`src/rtl/pulse_train_generator.sv`:
```
// Timed pulse-train driver: n_pulses pulses of on_ticks high / off_ticks low, timed by clk_sl edges sampled on clk_ms.
// First pulse rises 1 clk_ms after accept; start ignored while busy unless PULSE_TRAIN_RETRIGGER_EN is defined.
module pulse_train_generator #(
  parameter int TICK_W  = 8,
  parameter int COUNT_W = 4
) (
  input  logic               clk_ms,
  input  logic               reset,
  input  logic               clk_sl,
  input  logic               start,
  input  logic [TICK_W-1:0]  on_ticks,
  input  logic [TICK_W-1:0]  off_ticks,
  input  logic [COUNT_W-1:0] n_pulses,
  output logic               out,
  output logic               busy,
  output logic               done,
  output logic [COUNT_W-1:0] pulse_idx
);

  typedef enum logic [1:0] {IDLE, ON, OFF} state_t;

  state_t             state_q, state_d;
  logic [TICK_W-1:0]  cnt_q, cnt_d;
  logic [TICK_W-1:0]  on_q, on_d;
  logic [TICK_W-1:0]  off_q, off_d;
  logic [COUNT_W-1:0] n_q, n_d;
  logic [COUNT_W-1:0] idx_q, idx_d;
  logic               out_q, out_d;
  logic               busy_q, busy_d;
  logic               done_q, done_d;
  logic               sl_old_q;
`ifdef PULSE_TRAIN_RETRIGGER_EN
  logic               rtrg_q, rtrg_d;
`endif

  logic              tick;
  logic              zero_req;
  logic [TICK_W-1:0] off_eff;
  logic              on_last, off_last, last_pulse;

  assign tick       = clk_sl & ~sl_old_q;
  assign zero_req   = (n_pulses == '0) || (on_ticks == '0);
  // A zero low time still spends one full tick low so pulses stay distinct.
  assign off_eff    = (off_q == '0) ? TICK_W'(1) : off_q;
  assign on_last    = (cnt_q + TICK_W'(1)) == on_q;
  assign off_last   = (cnt_q + TICK_W'(1)) == off_eff;
  assign last_pulse = idx_q == (n_q - COUNT_W'(1));

  always_comb begin
    state_d = state_q;
    cnt_d   = cnt_q;
    on_d    = on_q;
    off_d   = off_q;
    n_d     = n_q;
    idx_d   = idx_q;
    out_d   = out_q;
    busy_d  = busy_q;
    done_d  = 1'b0;
`ifdef PULSE_TRAIN_RETRIGGER_EN
    rtrg_d  = 1'b0;
`endif

    case (state_q)
      IDLE: begin
        if (start && !busy_q) begin
          on_d  = on_ticks;
          off_d = off_ticks;
          n_d   = n_pulses;
          if (zero_req) begin
            done_d = 1'b1;
          end else begin
            state_d = ON;
            out_d   = 1'b1;
            busy_d  = 1'b1;
            idx_d   = '0;
            cnt_d   = '0;
          end
        end
      end
      ON: begin
`ifdef PULSE_TRAIN_RETRIGGER_EN
        if (rtrg_q) out_d = 1'b1;
`endif
        if (tick) begin
          if (on_last) begin
            cnt_d = '0;
            out_d = 1'b0;
            if (last_pulse) begin
              state_d = IDLE;
              busy_d  = 1'b0;
              done_d  = 1'b1;
            end else begin
              state_d = OFF;
            end
          end else begin
            cnt_d = cnt_q + TICK_W'(1);
          end
        end
      end
      OFF: begin
        if (tick) begin
          if (off_last) begin
            cnt_d   = '0;
            idx_d   = idx_q + COUNT_W'(1);
            state_d = ON;
            out_d   = 1'b1;
          end else begin
            cnt_d = cnt_q + TICK_W'(1);
          end
        end
      end
      default: state_d = IDLE;
    endcase

`ifdef PULSE_TRAIN_RETRIGGER_EN
    // Abort and restart; out spends exactly one cycle low before the new first pulse.
    if (start && busy_q) begin
      on_d  = on_ticks;
      off_d = off_ticks;
      n_d   = n_pulses;
      cnt_d = '0;
      idx_d = '0;
      out_d = 1'b0;
      if (zero_req) begin
        state_d = IDLE;
        busy_d  = 1'b0;
        done_d  = 1'b1;
      end else begin
        state_d = ON;
        busy_d  = 1'b1;
        rtrg_d  = 1'b1;
      end
    end
`endif
  end

  always_ff @(posedge clk_ms) begin
    if (reset) begin
      state_q  <= IDLE;
      cnt_q    <= '0;
      on_q     <= '0;
      off_q    <= '0;
      n_q      <= '0;
      idx_q    <= '0;
      out_q    <= 1'b0;
      busy_q   <= 1'b0;
      done_q   <= 1'b0;
      sl_old_q <= 1'b0;
`ifdef PULSE_TRAIN_RETRIGGER_EN
      rtrg_q   <= 1'b0;
`endif
    end else begin
      state_q  <= state_d;
      cnt_q    <= cnt_d;
      on_q     <= on_d;
      off_q    <= off_d;
      n_q      <= n_d;
      idx_q    <= idx_d;
      out_q    <= out_d;
      busy_q   <= busy_d;
      done_q   <= done_d;
      sl_old_q <= clk_sl;
`ifdef PULSE_TRAIN_RETRIGGER_EN
      rtrg_q   <= rtrg_d;
`endif
    end
  end

  assign out       = out_q;
  assign busy      = busy_q;
  assign done      = done_q;
  assign pulse_idx = idx_q;

endmodule
```
`config.mk`:
```
export PLATFORM = asap7
export DESIGN_NAME = pulse_train_generator
export DESIGN_NICKNAME = d
export VERILOG_FILES = /design/src/rtl/pulse_train_generator.sv
export SDC_FILE = /design/constraint.sdc
export NUM_CORES = 1
export LEC_CHECK = 0
export BUFFER_PORTS_ARGS = -buffer_cell BUFx2_ASAP7_75t_R
export CELL_PAD_IN_SITES_DETAIL_PLACEMENT = 0
export CELL_PAD_IN_SITES_GLOBAL_PLACEMENT = 1
export CORE_AREA = 0.5 0.5 10 10.2
export CORNER = TC
export CTS_CLUSTER_SIZE = 12
export DETAILED_ROUTE_END_ITERATION = 7
export DIE_AREA = 0 0 10.5 10.7
export PLACE_DENSITY_LB_ADDON = 0.1
export REMOVE_ABC_BUFFERS = 1
export SYNTH_ARGS = -nofsm -noshare
export SYNTH_HDL_FRONTEND = slang
export SYNTH_SLANG_ARGS = --single-unit
```
`constraint.sdc`:
```
# times in ps, capacitances in fF
create_clock -name clk_ms -period 488 [get_ports clk_ms]
set_input_delay 24.4 -clock clk_ms [delete_from_list [all_inputs] [get_ports clk_ms]]
set_output_delay 24.4 -clock clk_ms [all_outputs]
set_load 3 [all_outputs]
```
==> metrics.cfg <==
[timing]
fmax_ghz=2.43
slew_headroom=0.475
finClkSkew_ps=5.83
hold_viol_final=0
fin_crit_ps=411
rsz0062_at_grt=no
tns_ps=0
setup_viol=0
finalCritPeriodShare=0.843
tightest_slew_ps=168
slew_viol_final=0

[synth]
yosysUniqueCellTypes=35
ys_seq_elements=38
postSynthCellCount=275
yosys_warnings=1
syn_area_sq_um=35.2
avgSynthCellArea_sq_um=0.128
yosysSeqAreaShare=0.315
ys_async_sr_fraction=0
ys.flop_type=DFFHQNx1

[detailed_routing]
drc_errors=0
num_vias=2509
drt_iter0_markers=34
dr.pass1.iters=3
drt_wl_total_um=661
final_antenna_net_count=0
avgViaCountPerCell=6.37
wl_per_cell_um=1.68

[setup_path]
worstSetupPathType=flip-flop to flip-flop
critical_path.startpoint=cnt_q[3]
rr_worst_depth=8
required_ps=542
worstPathArrival_ps=465
crit_slowest_cell=DFFHQNx1
crit_chain=OR5x1, OR3x1, AO32x1, OR4x1, OA211x2, AOI211x1, NOR2x2, AND2x4
cp-start-kind=flip-flop
critPathMaxStageDelay_ps=85
cp_max_fo=9
r2r-start=cnt_q[3]
critPathCaptureType=flip-flop

[global_route]
grt_max_degree=42
grt_pass1_vias=2465
grt.overflow.total=0
grt_pass1_wl_um=1090
track_usage=0.0763

[clocking]
ctsHtreeMaxLevel=2
cts_root_buffer=BUFx2
clock_latency_ps=55
clk_path_buf_depth=2
cts_tree=built
cts_buffers=5
path_clk_slew_ps=40
clock_sinks=38
cts_resized=0
cts_setup_buffers=0

[cells_and_area]
syn_to_final_growth_pct=16.9
n_antenna_cell=0
multiInputGateArea_sq_um=21.4
register_area_sq_um=11.1
drive_gt1_frac=0.451
num-fill-cells=510
fin_nets=347
instances_no_fill=394

[hold_path]
min_path_type=input pin to flip-flop
min_path_cells=3
min-delay-start=off_ticks[4]

[die]
start_util=0.394
die_y_um=10.7
boundaryPins=31
row_count=35
die_x_um=10.5
core_sq_um=89.3
dieArea_sq_um=112

[run]
maxCapViolCount=0

[pwr]
peakVddDrop_mv=3.03
p_leak_nw=35.2
powerDensity_nw_per_um2=10600
power_mw=0.434

[placed_design]
gp_congestion=0.528
dpl.hpwl_um=486
dp.cells=362
port_buffers=30

[status]
status=finished, final reports clean

[per-layer routing]
layer,share of wire,track usage,up-vias,wire length (um)
M1,-,-,1059,-
M5,0.021,0.0210,0,14
M6,0,0,0,0
M2,0.48,0.183,1370,317
M3,0.46,0.149,63,304
M4,0.036,0.0181,17,24
M7,0,0,-,0
[through the flow]
stage	cell area [sq um]	hold slack [ps]	util	setup slack (ps)
floorplan	33.6	19.1	-	89.2
global placement	38.3	50.0	0.429	85.8
detailed placement	38.3	51.3	0.429	80.9
CTS	41.0	0.319	0.459	77.1
global route	41.1	6.82	0.461	62.8
finish	41.1	11.2	0.461	76.8
[final cells by class]
class,instances,area share
clock buffers,8,0.0273
flip-flops and latches,38,0.269
inverters,25,0.0266
multi-input cells,194,0.521
well taps,70,0.0496
repair buffers,59,0.106
[where the power goes]
| part | switching, mW | total (mW) | leakage [nW] | internal [mW] |
|---|---|---|---|---|
| clock | 0.0323 | 0.0752 | 1.50 | 0.0429 |
| sequential | 0.0261 | 0.155 | 8.50 | 0.129 |
| combinational | 0.100 | 0.204 | 25.2 | 0.104 |
| total | 0.158 | 0.434 | 35.2 | 0.276 |
[cells by family after synthesis]
family | count (synthesis) | synth area share
xor gates and xnor gates | 17 | 0.0774
DFF | 38 | 0.315
and+or+nand+nor | 109 | 0.296
buffers and inverters | 43 | 0.0766
AOI/OAI and AO/OA | 68 | 0.235
[flip-flops by register name, summed over array words and instances, names as in the netlist]
| register | flops |
|---|---|
| state_q | 2 |
| n_q | 4 |
| cnt_q | 8 |
| pulse_idx | 4 |
| busy | 1 |
| off_q | 8 |
| out | 1 |
| on_q | 8 |
| done | 1 |
| sl_old_q | 1 |
[synth_stat cells, drive strengths merged, types with 3 or more instances]
master  number  share of area
AND2         9          0.027
BUF         18          0.046
DFFHQN      38           0.31
OR2          8          0.020
INV         25          0.031
OR4          9          0.026
AND3        14          0.037
AO221        3          0.012
XOR2         4          0.018
XNOR2       13          0.059
OA211       24          0.080
NAND2       31          0.077
AOI211       3          0.015
AND4         3         0.0087
OA21        10          0.029
NOR2        13          0.034
OAI21        7          0.023
AO21         7          0.017
AO32         5          0.017
OR3         16          0.040
NAND3        3          0.014
[path summary, 6_finish.rpt]
| path | end | slack (ps) |
|---|---|---|
| max | cnt_q[6] | 77 |
| max reg2reg | cnt_q[6] | 77 |
| min reg2reg | out | 72 |
| min | off_q[4] | 11 |
[what timing repair did]
item,4_1_cts,5_1_grt
setup endpoints to repair,0,0
hold buffers,22,2
endpoints found under the hold margin,24,2
[worst max-delay path: cells and delay by family, from the launching register on]
family	cells	cell delay, ps
simple gates	5	220
flops	1	85
compound gates	3	103
[placed cells by master, fill, tap and decap left out, types with 4 or more instances in the layout]
cell	instances
AO32x1	5
XNOR2x2	13
OR3x1	16
DFFHQNx1	38
OAI21x1	7
AND3x1	8
XOR2x2	4
OA21x2	10
AO21x1	7
OA211x2	24
AND3x2	6
OR2x2	8
BUFx3	5
INVx1	25
OR4x1	9
NAND2x1	31
NOR2x1	12
AND2x2	6
BUFx2	59
Power figures use the tool's default switching activity.
